## src/rtl/ifetch_unit_pkg.sv

```systemverilog
// Shared fetch-stage types and constants.
// Latency: n/a (types, constants and one pure helper function).
// Backpressure: n/a.
package ifetch_unit_pkg;

  typedef enum logic [1:0] {
    FETCH = 2'd0,
    HOLD  = 2'd1,
    ERR   = 2'd2
  } fetch_state_t;

  localparam logic [31:0] PC_INC  = 32'd4;
  localparam int          INSTR_W = 32;

  // Opcode field position inside the instruction word.
  localparam int OPCODE_MSB = 31;
  localparam int OPCODE_LSB = 26;

  // Branch displacement: sign-extended 16-bit word offset, scaled to bytes.
  function automatic logic [31:0] branch_offset(input logic [15:0] imm);
    return {{14{imm[15]}}, imm, 2'b00};
  endfunction

endpackage

```

## src/rtl/ifetch_unit_if.sv

```systemverilog
// Fetch-stage bus bundle: instruction memory request/ack plus the decode side.
// Latency: n/a (wiring only).
// Backpressure: imem_req is held until imem_ack; decode holds instr_valid until retire.
// master = fetch unit; slave = memory/decode environment.
interface ifetch_if;
  import ifetch_unit_pkg::*;

  // instruction memory side
  logic               imem_req;
  logic [31:0]        imem_addr;
  logic               imem_ack;
  logic [INSTR_W-1:0] imem_rdata;
  // decode side
  logic               instr_valid;
  logic [INSTR_W-1:0] instr;
  logic [5:0]         opcode;
  logic [31:0]        pc_out;
  logic [31:0]        pc_plus4;
  logic               retire;
  logic               is_beq;
  logic               jmp;
  logic               alu_zero;
  // status
  logic               fetch_err;

  modport master (
    output imem_req, imem_addr, instr_valid, instr, opcode, pc_out, pc_plus4, fetch_err,
    input  imem_ack, imem_rdata, retire, is_beq, jmp, alu_zero
  );

  modport slave (
    input  imem_req, imem_addr, instr_valid, instr, opcode, pc_out, pc_plus4, fetch_err,
    output imem_ack, imem_rdata, retire, is_beq, jmp, alu_zero
  );

endinterface

```

## src/rtl/ifetch_unit_next_pc_sel.sv

```systemverilog
// Next-PC selection: jump target, taken-beq target or sequential PC.
// Latency: combinational.
// Backpressure: none.
// Ports: pc_plus4, ir_low (IR[25:0]), is_beq, jmp, alu_zero in; next_pc out.
module ifetch_unit_next_pc_sel
  import ifetch_unit_pkg::*;
(
  input  logic [31:0] pc_plus4,
  input  logic [25:0] ir_low,
  input  logic        is_beq,
  input  logic        jmp,
  input  logic        alu_zero,
  output logic [31:0] next_pc
);

  logic [31:0] jmp_target;
  logic [31:0] br_target;

  // Jump keeps the 256 MB region of the sequential PC.
  assign jmp_target = {pc_plus4[31:28], ir_low, 2'b00};
  // Wraps mod 2^32 by plain 32-bit addition.
  assign br_target  = pc_plus4 + branch_offset(ir_low[15:0]);

  always_comb begin
    next_pc = pc_plus4;
    if (jmp) begin
      next_pc = jmp_target;
    end else if (is_beq && alu_zero) begin
      next_pc = br_target;
    end
  end

endmodule

```

## src/rtl/ifetch_unit.sv

```systemverilog
// Instruction fetch: holds PC, fetches one instruction at a time, presents it to decode.
// Latency: instr_valid the cycle after imem_ack; next request the cycle after retire.
// Backpressure: imem_req held until ack (timeout -> sticky fetch_err); IR held until retire.
// Ports: clk, rst (sync, active-high), bus (ifetch_if.master: imem req/ack, decode, status).
module ifetch_unit
  import ifetch_unit_pkg::*;
#(
  parameter logic [31:0] RESET_PC    = 32'h0000_0000,
  parameter int          TIMEOUT_CYC = 16
) (
  input  logic     clk,
  input  logic     rst,
  ifetch_if.master bus
);

  localparam int               CNT_W    = $clog2(TIMEOUT_CYC + 1);
  localparam logic [CNT_W-1:0] CNT_LAST = CNT_W'(TIMEOUT_CYC - 1);

  fetch_state_t       state;
  fetch_state_t       state_nxt;
  logic [31:0]        pc;
  logic [INSTR_W-1:0] ir;
  logic [CNT_W-1:0]   wait_cnt;
  logic               fetch_err;
  logic [31:0]        pc_plus4;
  logic [31:0]        next_pc;

  assign pc_plus4 = pc + PC_INC;

  ifetch_unit_next_pc_sel u_next_pc_sel (
    .pc_plus4 (pc_plus4),
    .ir_low   (ir[25:0]),
    .is_beq   (bus.is_beq),
    .jmp      (bus.jmp),
    .alu_zero (bus.alu_zero),
    .next_pc  (next_pc)
  );

  // Next-state logic. An ack on the timeout cycle wins over the error.
  always_comb begin
    state_nxt = state;
    unique case (state)
      FETCH: begin
        if (bus.imem_ack) begin
          state_nxt = HOLD;
        end else if (wait_cnt == CNT_LAST) begin
          state_nxt = ERR;
        end
      end
      HOLD: begin
        if (bus.retire) begin
          state_nxt = FETCH;
        end
      end
      ERR:     state_nxt = ERR;
      default: state_nxt = FETCH;
    endcase
  end

  always_ff @(posedge clk) begin
    if (rst) begin
      state     <= FETCH;
      pc        <= RESET_PC;
      ir        <= '0;
      wait_cnt  <= '0;
      fetch_err <= 1'b0;
    end else begin
      state <= state_nxt;
      case (state)
        FETCH: begin
          if (bus.imem_ack) begin
            ir <= bus.imem_rdata;
          end else begin
            wait_cnt <= wait_cnt + 1'b1;
            if (wait_cnt == CNT_LAST) begin
              fetch_err <= 1'b1;
            end
          end
        end
        HOLD: begin
          if (bus.retire) begin
            pc       <= next_pc;
            wait_cnt <= '0;
          end
        end
        default: ;
      endcase
    end
  end

  // Outputs are forced low during the reset cycle so a stale request is dropped at once.
  assign bus.imem_req    = !rst && (state == FETCH);
  assign bus.imem_addr   = pc;
  assign bus.instr_valid = !rst && (state == HOLD);
  assign bus.instr       = ir;
  assign bus.opcode      = ir[OPCODE_MSB:OPCODE_LSB];
  assign bus.pc_out      = pc;
  assign bus.pc_plus4    = pc_plus4;
  assign bus.fetch_err   = fetch_err;

endmodule

```

## src/flat_wrapper.sv

```systemverilog
// flat-port wrapper written by rule: the top's interface ports become plain ports
module ifetch_unit_flat import ifetch_unit_pkg::*;
#(
  parameter logic [31:0] RESET_PC    = 32'h0000_0000,
  parameter int          TIMEOUT_CYC = 16
)
  (clk, rst, bus_imem_req, bus_imem_addr, bus_instr_valid, bus_instr, bus_opcode, bus_pc_out, bus_pc_plus4, bus_fetch_err, bus_imem_ack, bus_imem_rdata, bus_retire, bus_is_beq, bus_jmp, bus_alu_zero);
  ifetch_if bus_i ();
  input  logic clk;
  input  logic rst;
  output wire logic [$bits(bus_i.imem_req)-1:0] bus_imem_req;
  output wire logic [$bits(bus_i.imem_addr)-1:0] bus_imem_addr;
  output wire logic [$bits(bus_i.instr_valid)-1:0] bus_instr_valid;
  output wire logic [$bits(bus_i.instr)-1:0] bus_instr;
  output wire logic [$bits(bus_i.opcode)-1:0] bus_opcode;
  output wire logic [$bits(bus_i.pc_out)-1:0] bus_pc_out;
  output wire logic [$bits(bus_i.pc_plus4)-1:0] bus_pc_plus4;
  output wire logic [$bits(bus_i.fetch_err)-1:0] bus_fetch_err;
  input wire logic [$bits(bus_i.imem_ack)-1:0] bus_imem_ack;
  input wire logic [$bits(bus_i.imem_rdata)-1:0] bus_imem_rdata;
  input wire logic [$bits(bus_i.retire)-1:0] bus_retire;
  input wire logic [$bits(bus_i.is_beq)-1:0] bus_is_beq;
  input wire logic [$bits(bus_i.jmp)-1:0] bus_jmp;
  input wire logic [$bits(bus_i.alu_zero)-1:0] bus_alu_zero;
  assign bus_imem_req = bus_i.imem_req;
  assign bus_imem_addr = bus_i.imem_addr;
  assign bus_instr_valid = bus_i.instr_valid;
  assign bus_instr = bus_i.instr;
  assign bus_opcode = bus_i.opcode;
  assign bus_pc_out = bus_i.pc_out;
  assign bus_pc_plus4 = bus_i.pc_plus4;
  assign bus_fetch_err = bus_i.fetch_err;
  assign bus_i.imem_ack = bus_imem_ack;
  assign bus_i.imem_rdata = bus_imem_rdata;
  assign bus_i.retire = bus_retire;
  assign bus_i.is_beq = bus_is_beq;
  assign bus_i.jmp = bus_jmp;
  assign bus_i.alu_zero = bus_alu_zero;
  ifetch_unit #(.RESET_PC(RESET_PC), .TIMEOUT_CYC(TIMEOUT_CYC)) u_core (.clk(clk), .rst(rst), .bus(bus_i));
endmodule
```

## config.mk

```make
export PLATFORM = asap7
export DESIGN_NAME = ifetch_unit_flat
export DESIGN_NICKNAME = d
export VERILOG_FILES = /design/src/rtl/ifetch_unit_pkg.sv /design/src/rtl/ifetch_unit_if.sv /design/src/rtl/ifetch_unit_next_pc_sel.sv /design/src/rtl/ifetch_unit.sv /design/src/flat_wrapper.sv
export SDC_FILE = /design/constraint.sdc
export NUM_CORES = 1
export LEC_CHECK = 0
export BUFFER_PORTS_ARGS = -buffer_cell BUFx4_ASAP7_75t_R
export CORE_ASPECT_RATIO = 0.8
export CORE_MARGIN = 2.5
export CORE_UTILIZATION = 50
export CORNER = WC
export DETAILED_ROUTE_END_ITERATION = 6
export GPL_TIMING_DRIVEN = 0
export PLACE_DENSITY = 0.76
export SKIP_LAST_GASP = 1
export SLEW_MARGIN = 20
export SYNTH_ARGS = -nofsm -noshare
export SYNTH_HDL_FRONTEND = slang
export SYNTH_HIERARCHICAL = 1
export SYNTH_MINIMUM_KEEP_SIZE = 0
export SYNTH_SLANG_ARGS = --single-unit
```

## constraint.sdc

```tcl
# times in ps, capacitances in fF
create_clock -name clk -period 1030 [get_ports clk]
set_input_delay 154.5 -clock clk [delete_from_list [all_inputs] [get_ports clk]]
set_output_delay 154.5 -clock clk [all_outputs]
set_load 3 [all_outputs]
```

Word-level counts from Yosys, hierarchy flattened
Cells that the tools add are included.
{"block": "word_totals", "output_inout_bits": 137, "word_cells": 35, "ff_bits": 72, "input_bits": 39}
{"block": "classes", "addsub": 3, "eq_ne": 6, "reduce_logical": 11, "muxes": 9, "bitwise": 1}
{"operator": "$mux 32", "count": 2}
{"operator": "$add 32x3->32 const B", "count": 1}
{"operator": "$add 32x32->32", "count": 1}
{"operator": "$mux 5", "count": 2}
{"operator": "$pmux 5 s2", "count": 1}
{"operator": "$mux 2", "count": 3}
{"operator": "$pmux 2 s3", "count": 1}
{"operator": "$reduce_and 2->1", "count": 3}
{"operator": "$reduce_and 3->1", "count": 2}
{"operator": "$add 5x1->5 const B", "count": 1}
{"operator": "$eq 5x4->1 const B", "count": 1}
{"operator": "$ne 2x2->1 const B", "count": 2}
{"operator": "$logic_and 1x1->1", "count": 3}
{"operator": "$ne 3x2->1 const B", "count": 1}
{"operator": "$eq 2x1->1 const B", "count": 1}
{"operator": "$eq 2x2->1 const B", "count": 1}
{"operator": "$logic_not 2->1", "count": 1}
{"operator": "$reduce_bool 2->1", "count": 1}
{"operator": "$logic_not 1->1", "count": 1}
{"operator": "$not 1->1", "count": 1}

Longest topological paths before layout
Gate-level depths: netlist of run 1.
{"block": "depth", "ltp_word": 4, "ltp_mapped": 17, "ltp_nobuf": 14}

By module
Netlist of run 1, hierarchy kept.
{"module": "ifetch_unit", "cells_each": 495, "seq_area_each_um2": 20.995, "area_per_inst_um2": 57.022, "instances": 1}
{"module": "ifetch_unit_next_pc_sel", "cells_each": 384, "seq_area_each_um2": 0.000, "area_per_inst_um2": 40.911, "instances": 1}

Worst setup path before layout of run 1
OpenSTA, ideal clock, no wires.
{"block": "synth_path", "path_kind": "register to register", "start": "register u_core.pc[2] (netlist: u_core/bus.imem_addr[2])", "end": "register u_core.pc[29] (netlist: u_core/bus.imem_addr[29])", "synth_period_minus_slack_ps": 951.3, "t_arrival_ps": 923.8, "required_ps": 1002.4, "n_path_buf": 2, "setup_ps": 27.6, "path_stages_with_launch": 16, "setup_slack_ps": 78.7, "cell_sequence": "DFFHQNx1 -> OR5x2 -> OR4x1 -> OR4x2 -> OR4x1 -> XNOR2x1 -> BUFx2 -> NOR2x1 -> AO32x1 -> AND5x1 -> OA211x2 -> OA21x2 -> OR3x1 -> XNOR2x2 -> OA211x2 -> BUFx2"}
{"block": "synth_via", "elab_chain_cells": 4}
{"item": "from (decl)", "line": "ifetch_unit.sv:21", "source": "logic [31:0] pc;"}
{"item": "from (signal assigned)", "line": "ifetch_unit.sv:82", "source": "pc <= next_pc;"}
{"item": "$add 32x3->32", "line": "ifetch_unit.sv:28", "source": "assign pc_plus4 = pc + PC_INC;"}
{"item": "net bus_pc_plus4[21]", "line": "flat_wrapper.sv:17", "source": "output wire logic [$bits(bus_i.pc_plus4)-1:0] bus_pc_plus4;"}
{"item": "$add 32x32->32", "line": "ifetch_unit_next_pc_sel.sv:22", "source": "assign br_target = pc_plus4 + branch_offset(ir_low[15:0]);"}
{"item": "$mux 32", "line": "ifetch_unit_next_pc_sel.sv:28", "source": "end else if (is_beq && alu_zero) begin"}
{"item": "$mux 32", "line": "ifetch_unit_next_pc_sel.sv:26", "source": "if (jmp) begin"}
{"item": "net u_core.next_pc[29]", "line": "ifetch_unit.sv:26", "source": "logic [31:0] next_pc;"}
The timed path passes the listed nets, and every way through them passes these cells.
A chain may end at the register's enable or synchronous reset.

Final worst setup path of run 1
{"block": "layout_path", "start": "register u_core.pc[2] (netlist: u_core/bus.imem_addr[2])", "end": "register u_core.pc[29] (netlist: u_core/bus.imem_addr[29])"}
{"block": "layout_via", "elab_chain_cells": 4}
{"item": "$add 32x3->32 (*)", "line": "ifetch_unit.sv:28"}
{"item": "$add 32x32->32", "line": "ifetch_unit_next_pc_sel.sv:22"}
{"item": "$mux 32", "line": "ifetch_unit_next_pc_sel.sv:28"}
{"item": "$mux 32 (*)", "line": "ifetch_unit_next_pc_sel.sv:26"}
{"item": "net u_core.next_pc[29]", "line": "ifetch_unit.sv:26"}
Mark *: on every way through the listed nets, which the timed path passes. The rest lies on a longest branch.

==> results of run 1 <==
==> worst max path at each step <==
stage,startpoint,endpoint,slack (ps),depth (start not counted)
global route,u_core/bus.imem_addr[2]$_SDFFE_PP0P_,u_core/bus.imem_addr[29]$_SDFFE_PP0P_,12,15
finish,u_core/bus.imem_addr[2]$_SDFFE_PP0P_,u_core/bus.imem_addr[29]$_SDFFE_PP0P_,29,15
floorplan,u_core/bus.imem_addr[2]$_SDFFE_PP0P_,u_core/bus.imem_addr[29]$_SDFFE_PP0P_,79,15
global placement,u_core/bus.imem_addr[2]$_SDFFE_PP0P_,u_core/bus.imem_addr[29]$_SDFFE_PP0P_,46,15
detailed placement,u_core/bus.imem_addr[2]$_SDFFE_PP0P_,u_core/bus.imem_addr[29]$_SDFFE_PP0P_,46,15
CTS,u_core/bus.imem_addr[2]$_SDFFE_PP0P_,u_core/bus.imem_addr[29]$_SDFFE_PP0P_,42,15
==> area by class of cell <==
cell class	instances	share of cell area [%]
multi-input cells	552	50.93
repair buffers	175	14.84
flip-flops and latches	72	17.45
plain buffers	154	9.329
well taps	90	2.181
inverters	101	3.671
clock inverters	3	0.2060
clock buffers	12	1.393
==> cell families (layout without fill, tap and decap cells) <==
logic type | Yosys count | in the layout
compound gates | 211 | 211
xor+xnor | 57 | 57
flops | 72 | 72
buf+inv | 255 | 445
fa+ha+maj | 10 | 10
simple gates | 274 | 274
==> routing by layer <==
metal,vias up,track usage (%)
M1,3332,-
M3,644,15.24
M7,-,0
M2,4601,21.16
M4,98,6.483
M6,0,0
M5,0,2.028
==> registers in the layout, indices dropped and copies added, names as in the netlist <==
name / count
u_core/state: 2
u_core/bus.instr: 32
u_core/wait_cnt: 5
u_core/bus.fetch_err: 1
u_core/bus.imem_addr: 32
==> power by group through the flow <==
stage | clock (uW) | combinational (uW) | sequential [uW]
CTS | 50.4 | 95.1 | 75.4
floorplan | 0 | 68.3 | 77.2
global route | 52.7 | 99.1 | 75.7
finish | 50.2 | 95.0 | 75.4
global placement | 0 | 94.5 | 77.8
detailed placement | 0 | 94.8 | 77.9
==> layout by cell type (no fill, tap or decap), types with 29 or more instances in the layout <==
cell	instances
DFFHQNx1	72
AO21x1	31
BUFx4	184
OR3x1	32
AND2x2	47
OA211x2	76
INVx1	101
NAND2x1	77
XOR2x2	29
BUFx2	154
==> worst register-to-register path, stage by stage, from the launching register on <==
cell	delay, ps
DFFHQNx1	132
OR5x2	111
OR4x1	71
OR4x2	90
NOR3x1	38
XNOR2x2	67
NOR2x1	53
AND3x1	38
AO21x1	54
AO22x1	73
AO22x1	60
OA21x2	39
OR3x1	48
XNOR2x2	45
OA211x2	38
BUFx2	27
==> through the flow <==
step	total power (uW)	util [%]	std cells	hold slack [ps]
2_1_floorplan	145.5	-	879	75.07
3_3_place_gp	172.3	62.45	1144	79.22
3_5_place_dp	172.7	62.45	1144	82.76
4_1_cts	220.8	63.47	1159	78.92
5_1_grt	227.5	63.47	1159	74.07
6_report	220.6	63.47	1159	82.25
==> run_results.csv, run 1 <==
group,metric,value,unit
yosys,synth_area_leaders,"DFFHQNx1 21%, BUFx2 11%, OA211x2 9.1%",
place,dpl.hpwl,2356,um
yosys,synth_top_area_cell,"DFFHQNx1",
route,drcViolationCount,0,
yosys,synth_top_cells_by_count,"154 x BUFx2, 101 x INVx1, 77 x NAND2x1, 76 x OA211x2, 72 x DFFHQNx1",
yosys,synth_seq_cells,72,
pwr,clkPwrFrac,22.7,%
sta,finalCritPeriodShare,97.17,%
route,wirelength_m2,1123,um
pwr,comb_power_share,43.1,%
pwr,max-vdd-ir-drop,0.0007822,V
yosys,synth_compound_area_share,25.84,%
setup_path,r2r_cells,15,
finish,design_area,120.3,um2
setup_path,r2r_end,"u_core/bus.imem_addr[29]$_SDFFE_PP0P_",
die,die-area,361.7,um2
yosys,synthAdderAreaFrac,1.414,%
clock_network,clockBufferDepth,2,
setup_path,crit_fanout,10,
yosys,synth.net_count,919,
yosys,seq_area_frac_synth,21.44,%
place,dp_slack,46.37,ps
clock_network,cts-htree-levels,3,
route,routed_wl,2830,um
finish,drive_above_1_share,55.85,%
route,wl_per_cell,2.442,um
clock_network,root_buffer,"BUFx4",
setup_path,crit_family,"simple AND/OR/NAND/NOR gates",
global_routing,grt_max_degree,13,
setup_path,critPathCaptureType,"flop",
global_routing,overflow,0,
die,die-width,20.65,um
clock_network,cts_setup_buffers,0,
route,highest_layer,"M5",
clock_network,cts_sinks,72,
yosys,synthXorXnorAreaFrac,9.364,%
hold_path,hold_depth,2,
finish,register_area,21.00,um2
clock_network,cts_buffers,9,
yosys,avgSynthCellArea,0.1114,um2
pwr,seqPwrFrac,34.2,%
die,start_util,51.65,%
yosys,synth_top_area_share,21.44,%
hold_path,holdCritStartpoint,"rst",
global_routing,grt_pass1_wl,4206,um
finish,syn2layout_area_growth,22.88,%
route,drtIter0Drc,263,
setup_path,path_class,"flop to flop",
finish,n_antenna_cell,0,
clock_network,holdBufCountCts,0,
clock_network,clkTransAtPathRegs,38,ps
finish,nFillCells,1070,
die,ios,176,
setup_path,worst_path_largest_cell_delay,132,ps
hold_path,hp-class,"input port to flop",
yosys,synth.distinct_cells,41,
place,place_area,118.4,um2
setup_path,crit_slowest_cell,"DFFHQNx1",
route,drtAntennaViolNets,0,
sta,layout_min_cycle_time,1001,ps
sta,fin_skew,7.080,ps
sta,setup_viol,0,
setup_path,worstSetupStartpointType,"flop",
yosys,netlist_area,97.93,um2
place,port_buffers,175,
job,cap_violations,0,
sta,slew_headroom,57.16,%
die,die_height,17.52,um
clock_network,ctsResizeCount,0,
hold_path,min_to,"u_core/bus.fetch_err$_SDFFE_PP0P_",
yosys,synth-simple-area-share,25.96,%
setup_path,reg2reg_slack,29,ps
clock_network,insertion_delay,95,ps
pwr,p_sw,74.26,uW
pwr,p_int,144.4,uW
pwr,powerDensity,1833,nW/um2
sta,max_freq,0.9992,GHz
finish,multi_input_area,61.29,um2
status,status,"complete, no violations",
sta,drv_slew,0,
route,first_pass_iters,4,
route,dr_wl_m4,489,um
sta,rsz0062_at_grt,"no",
pwr,swShare,33.67,%
yosys,async_reset_ff_share,0,%
die,coreArea,189.6,um2
place,place_congestion,0.5862,
sta,worstMarginPinSlew,137.1,ps
clock_network,tritoncts,"built",
global_routing,grtUsageTotal,9.142,%
route,dr_total_vias,8675,
yosys,yosys_warnings,34,
sta,tns,0,ps
route,dr_wl_m3,1127,um
die,num_rows,45,
yosys,netlist_instances,879,
setup_path,path_cells,"OR5x2, OR4x1, OR4x2, NOR3x1, XNOR2x2, NOR2x1, AND3x1, AO21x1, AO22x1, AO22x1, OA21x2, OR3x1, XNOR2x2, OA211x2, BUFx2",
sta,finalWorstSetupSlack,29.17,ps
pwr,p_leak,1.877,uW
sta,hold_viol,0,
yosys,synth.most_common_cell,"BUFx2",
route,drt-vias-per-instance,7.485,
setup_path,crit_buf_inv,1,
yosys,synth-main-ff-cell,"DFFHQNx1",
setup_path,reg2reg_from,"u_core/bus.imem_addr[2]$_SDFFE_PP0P_",
yosys,synth_comb_area_leader,"simple AND/OR/NAND/NOR gates",
finish,finalNetCount,1105,
setup_path,arrival,1078,ps
setup_path,cp.required,1107,ps
global_routing,grt_pass1_vias,7405,
No activity file was read; power rests on OpenSTA's default activity.
==> run 2: changes to the inputs <==
--- a/config.mk
+++ b/config.mk
@@ -6,7 +6,6 @@
 export NUM_CORES = 1
 export LEC_CHECK = 0
 export BUFFER_PORTS_ARGS = -buffer_cell BUFx4_ASAP7_75t_R
-export CORE_ASPECT_RATIO = 0.8
 export CORE_MARGIN = 2.5
 export CORE_UTILIZATION = 50
 export CORNER = WC
==> run 2 against run 1 <==
  * Via count is 1.5% lower
  * Power rose by 8.7%
  * First-iteration DRC count down 6.1%
  * Non-clock buffer count stayed put
  * Sequential share of layout area decreased by 0.20 points
  * Worst setup slack worse by 0.19 ps
  * Die area fell by 0.24%
  * Critical path type unchanged
  * Critical endpoint unchanged
==> run_results.csv, run 2 (same netlist as run 1, synthesis figures left out) <==
group,metric,value,unit
status,status,"complete, no violations",
sta,max_freq,0.9990,GHz
route,dr_wl_m4,399,um
setup_path,cp.required,1105,ps
global_routing,grt_max_degree,14,
setup_path,crit_buf_inv,1,
setup_path,crit_slowest_cell,"DFFHQNx1",
sta,fin_skew,7.036,ps
pwr,clkPwrFrac,29.0,%
sta,rsz0062_at_grt,"no",
route,dr_total_vias,8549,
pwr,p_leak,1.902,uW
place,place_congestion,0.6011,
finish,layout_common_cells,"184 x BUFx4, 154 x BUFx2, 101 x INVx1",
global_routing,overflow,0,
clock_network,cts_sinks,72,
sta,slew_headroom,57.44,%
pwr,p_sw,74.03,uW
place,placed_cells,1156,
finish,fin_cells,1172,
setup_path,worstSetupStartpointType,"flop",
die,die_height,19.00,um
pwr,powerDensity,1969,nW/um2
clock_network,ctsResizeCount,0,
clock_network,clkTransAtPathRegs,39,ps
die,start_util,51.05,%
global_routing,grtUsageTotal,8.917,%
pwr,comb_power_share,39.5,%
finish,drive_above_1_share,55.89,%
finish,syn2layout_area_growth,24.30,%
clock_network,clockBufferDepth,2,
sta,worstMarginPinSlew,136.2,ps
die,ios,176,
pwr,swShare,30.89,%
hold_path,hp-class,"flop to flop",
clock_network,tritoncts,"built",
clock_network,cts_setup_buffers,0,
job,cap_violations,0,
setup_path,worst_path_largest_cell_delay,132,ps
pwr,max-vdd-ir-drop,0.0009472,V
pwr,design_power_total,239.7,uW
clock_network,insertion_delay,94,ps
route,drt-vias-per-instance,7.294,
place,dpl.hpwl,2296,um
finish,final_util,63.45,%
die,coreArea,191.8,um2
clock_network,root_buffer,"BUFx4",
die,die-area,360.8,um2
setup_path,arrival,1076,ps
route,drtAntennaViolNets,0,
place,place_area,118.8,um2
setup_path,path_cells,"OR5x2, OR4x1, OR4x2, NOR3x1, XNOR2x2, NOR2x1, AND3x1, AO21x1, AO22x1, AO22x1, OA21x2, OR3x1, XNOR2x2, OA211x2, BUFx2",
finish,design_area,121.7,um2
sta,setup_viol,0,
sta,finalCritPeriodShare,97.19,%
finish,n_antenna_cell,0,
sta,hold_viol,0,
global_routing,grt_pass1_wl,4109,um
setup_path,crit_family,"simple AND/OR/NAND/NOR gates",
clock_network,cts-htree-levels,3,
pwr,seqPwrFrac,31.4,%
sta,tns,0,ps
route,routed_wl,2780,um
die,die-width,19.00,um
pwr,p_int,163.7,uW
setup_path,crit_fanout,10,
route,drtIter0Drc,247,
sta,drv_slew,0,
setup_path,path_class,"flop to flop",
place,port_buffers,175,
route,wirelength_m2,1083,um
finish,finalNetCount,1105,
die,num_rows,51,
clock_network,holdBufCountCts,0,
route,drcViolationCount,0,
sta,layout_min_cycle_time,1001,ps
route,wl_per_cell,2.372,um
route,first_pass_iters,4,
finish,layout.cells.most_common,"BUFx4",
route,dr_wl_m3,1216,um
global_routing,grt_pass1_vias,7363,
clock_network,cts_buffers,9,
setup_path,critPathCaptureType,"flop",
[run 2: changes by cell type in the layout (fill, tap and decap cells not counted), sizes merged]
cell  change
INV       -1
BUF       +2
[run 2: per-stage QoR]
step	hold WS, ps	setup WS (ps)
3_3_place_gp	77.97	51.61
3_5_place_dp	79.35	50.30
4_1_cts	76.26	40.97
5_1_grt	73.26	8.242
6_report	78.08	28.97
2_1_floorplan	75.07	78.69
[run 2: worst paths after layout]
kind | start | end | slack, ps | cells after the start
worst max-delay path | u_core/bus.imem_addr[2]$_SDFFE_PP0P_ | u_core/bus.imem_addr[29]$_SDFFE_PP0P_ | 29 | 15
worst min-delay path | u_core/bus.fetch_err$_SDFFE_PP0P_ | u_core/bus.fetch_err$_SDFFE_PP0P_ | 78 | 1
worst max register to register | u_core/bus.imem_addr[2]$_SDFFE_PP0P_ | u_core/bus.imem_addr[29]$_SDFFE_PP0P_ | 29 | 15
worst min register to register | u_core/bus.fetch_err$_SDFFE_PP0P_ | u_core/bus.fetch_err$_SDFFE_PP0P_ | 78 | 1
[run 2: final cells by class]
| class | count | area (um2) |
|---|---|---|
| multi-input combinational | 552 | 61.29 |
| buffer | 154 | 11.23 |
| timing repair buffer | 175 | 17.86 |
| inverter | 101 | 4.418 |
| clock inverter | 2 | 0.1750 |
| fill | 1121 | 70.12 |
| sequential | 72 | 21.00 |
| clock buffer | 14 | 2.785 |
| tap | 102 | 2.974 |
[run 2: power groups by stage]
stage,combinational [uW],sequential [uW],clock [uW]
4_1_cts,95.0,75.3,70.1
3_3_place_gp,94.3,77.7,0
3_5_place_dp,94.7,77.7,0
6_report,94.8,75.3,69.6
5_1_grt,98.9,75.5,72.2
2_1_floorplan,68.3,77.2,0
[run 2: routing by layer]
layer / vias up / global-route usage, % / part of all wire, %
M1: 3333 / - / -
M2: 4563 / 20.07 / 39
M3: 563 / 16.20 / 44
M4: 90 / 5.170 / 14
M5: 0 / 2.263 / 2.9
M6: 0 / 0 / 0
M7: - / 0 / 0
[run 2: worst reg2reg max path, stage by stage (launching register included)]
cell      delay, ps
DFFHQNx1        132
OR5x2           109
OR4x1            71
OR4x2            89
NOR3x1           38
XNOR2x2          68
NOR2x1           54
AND3x1           37
AO21x1           54
AO22x1           73
AO22x1           60
OA21x2           39
OR3x1            48
XNOR2x2          47
OA211x2          38
BUFx2            26
==> run 3: changes to the inputs <==
--- a/config.mk
+++ b/config.mk
@@ -12,6 +12,7 @@
 export DETAILED_ROUTE_END_ITERATION = 6
 export GPL_TIMING_DRIVEN = 0
 export PLACE_DENSITY = 0.76
+export SETUP_SLACK_MARGIN = 40.0
 export SKIP_LAST_GASP = 1
 export SLEW_MARGIN = 20
 export SYNTH_ARGS = -nofsm -noshare
==> run 3 against run 2 <==
  * Sequential share of layout area about the same
  * Critical path type unchanged
  * Sequential power about the same
  * Clock-buffer cell count unchanged
  * Global-route usage unchanged
  * Register-to-register slack better by 40 ps
  * Power up 0.16%
  * Highest routed layer unchanged
==> run_results.csv, run 3 (same netlist as run 1, synthesis figures left out) <==
group,metric,value,unit
status,status,"complete, no violations",
clock_network,insertion_delay,94,ps
global_routing,grt_pass1_vias,7363,
die,num_rows,51,
sta,drv_slew,0,
global_routing,grtUsageTotal,8.917,%
setup_path,crit_slowest_cell,"OR5x2",
pwr,powerDensity,1965,nW/um2
place,port_buffers,175,
sta,worstMarginPinSlew,129.4,ps
clock_network,cts-htree-levels,3,
clock_network,tritoncts,"built",
clock_network,cts_sinks,72,
die,coreArea,191.8,um2
job,cap_violations,0,
clock_network,clkTransAtPathRegs,39,ps
sta,hold_viol,0,
hold_path,hp-class,"flop to flop",
die,die-area,360.8,um2
route,wl_per_cell,2.356,um
route,dr_wl_m3,1205,um
clock_network,root_buffer,"BUFx4",
sta,tns,0,ps
finish,syn2layout_area_growth,24.74,%
route,drtIter0Drc,218,
finish,nFillCells,1120,
setup_path,worstSetupStartpointType,"flop",
place,place_congestion,0.6011,
finish,n_antenna_cell,0,
setup_path,path_cells,"OR5x2, OR4x1, OR4x2, OR4x1, XNOR2x1, BUFx2, NOR2x1, AO32x1, AND5x1, OA211x2, OA21x2, OR3x1, XNOR2x2, OA211x2, BUFx2",
pwr,max-vdd-ir-drop,0.0009487,V
sta,finalWorstSetupSlack,68.99,ps
route,drtAntennaViolNets,0,
setup_path,cp.required,1105,ps
global_routing,overflow,0,
die,start_util,51.05,%
route,dr_total_vias,8537,
setup_path,worst_path_largest_cell_delay,106,ps
global_routing,grt_pass1_wl,4109,um
clock_network,clockBufferDepth,2,
sta,layout_min_cycle_time,961.0,ps
pwr,p_leak,1.909,uW
setup_path,arrival,1036,ps
finish,layout.cells.most_common,"BUFx4",
setup_path,critPathCaptureType,"flop",
place,dp_slack,50.30,ps
setup_path,path_class,"flop to flop",
route,drcViolationCount,0,
finish,finalNetCount,1110,
finish,drive_above_1_share,56.28,%
clock_network,cts_buffers,9,
route,first_pass_iters,4,
sta,slew_headroom,59.57,%
place,dpl.hpwl,2296,um
finish,register_area,21.01,um2
sta,max_freq,1.041,GHz
sta,finalCritPeriodShare,93.30,%
sta,fin_skew,6.991,ps
sta,setup_viol,0,
route,routed_wl,2773,um
finish,layout_common_cells,"184 x BUFx4, 159 x BUFx2, 101 x INVx1",
route,wirelength_m2,1067,um
global_routing,grt_max_degree,14,
die,die-width,19.00,um
sta,rsz0062_at_grt,"no",
clock_network,holdBufCountCts,0,
finish,multi_input_area,61.35,um2
die,die_height,19.00,um
route,drt-vias-per-instance,7.253,
setup_path,crit_fanout,9,
route,dr_wl_m4,417,um
die,ios,176,
run 3: worst paths after layout:
check | start | endpoint | slack, ps | cells after the start
setup / recovery | u_core/bus.imem_addr[5]$_SDFFE_PP0P_ | u_core/bus.imem_addr[29]$_SDFFE_PP0P_ | 69 | 15
hold / removal | u_core/bus.fetch_err$_SDFFE_PP0P_ | u_core/bus.fetch_err$_SDFFE_PP0P_ | 78 | 1
setup reg to reg | u_core/bus.imem_addr[5]$_SDFFE_PP0P_ | u_core/bus.imem_addr[29]$_SDFFE_PP0P_ | 69 | 15
hold reg to reg | u_core/bus.fetch_err$_SDFFE_PP0P_ | u_core/bus.fetch_err$_SDFFE_PP0P_ | 78 | 1
run 3: final cells by class:
type / count / area share (%)
multi-input cells: 552 / 50.22
flip-flops and latches: 72 / 17.20
repair buffers: 180 / 14.92
plain buffers: 154 / 9.190
inverters: 101 / 3.616
well taps: 102 / 2.435
clock buffers: 14 / 2.280
clock inverters: 2 / 0.1432
run 3: what timing repair did:
action | CTS | global route
setup buffers | 0 | 5
endpoints found under the setup margin | 0 | 7
resized for setup | 0 | 2
run 3: through the flow:
| step | power [uW] | area, um2 | util, % | hold slack [ps] | instances |
|---|---|---|---|---|---|
| after floorplan | 145.5 | 97.93 | - | 75.07 | 879 |
| after global placement | 172.1 | 118.8 | 61.91 | 77.97 | 1156 |
| after detailed placement | 172.4 | 118.8 | 61.91 | 79.35 | 1156 |
| after CTS | 240.3 | 121.7 | 63.45 | 76.26 | 1172 |
| after global routing | 247.0 | 122.2 | 63.68 | 73.26 | 1177 |
| final | 240.0 | 122.2 | 63.68 | 78.08 | 1177 |
run 3: routing by layer:
layer	global-route usage [%]	part of all wire [%]	up-vias
M2	20.07	38	4499
M3	16.20	43	601
M6	0	0	0
M7	0	0	-
M1	-	-	3343
M5	2.263	3.0	0
M4	5.170	15	94
run 3: worst max-delay path: cells and delay by family (launching register included):
family                    cells  cell delay, ps
and+or+nand+nor               7             472
AOI/OAI and AO/OA             4             203
DFF                           1             103
buffers and inverters         2              85
xor gates and xnor gates      2              74
run 3: power by group:
part,switching (uW),internal (uW)
Combinational,45.2,48.4
Clock,24.7,44.9
Sequential,4.20,70.7
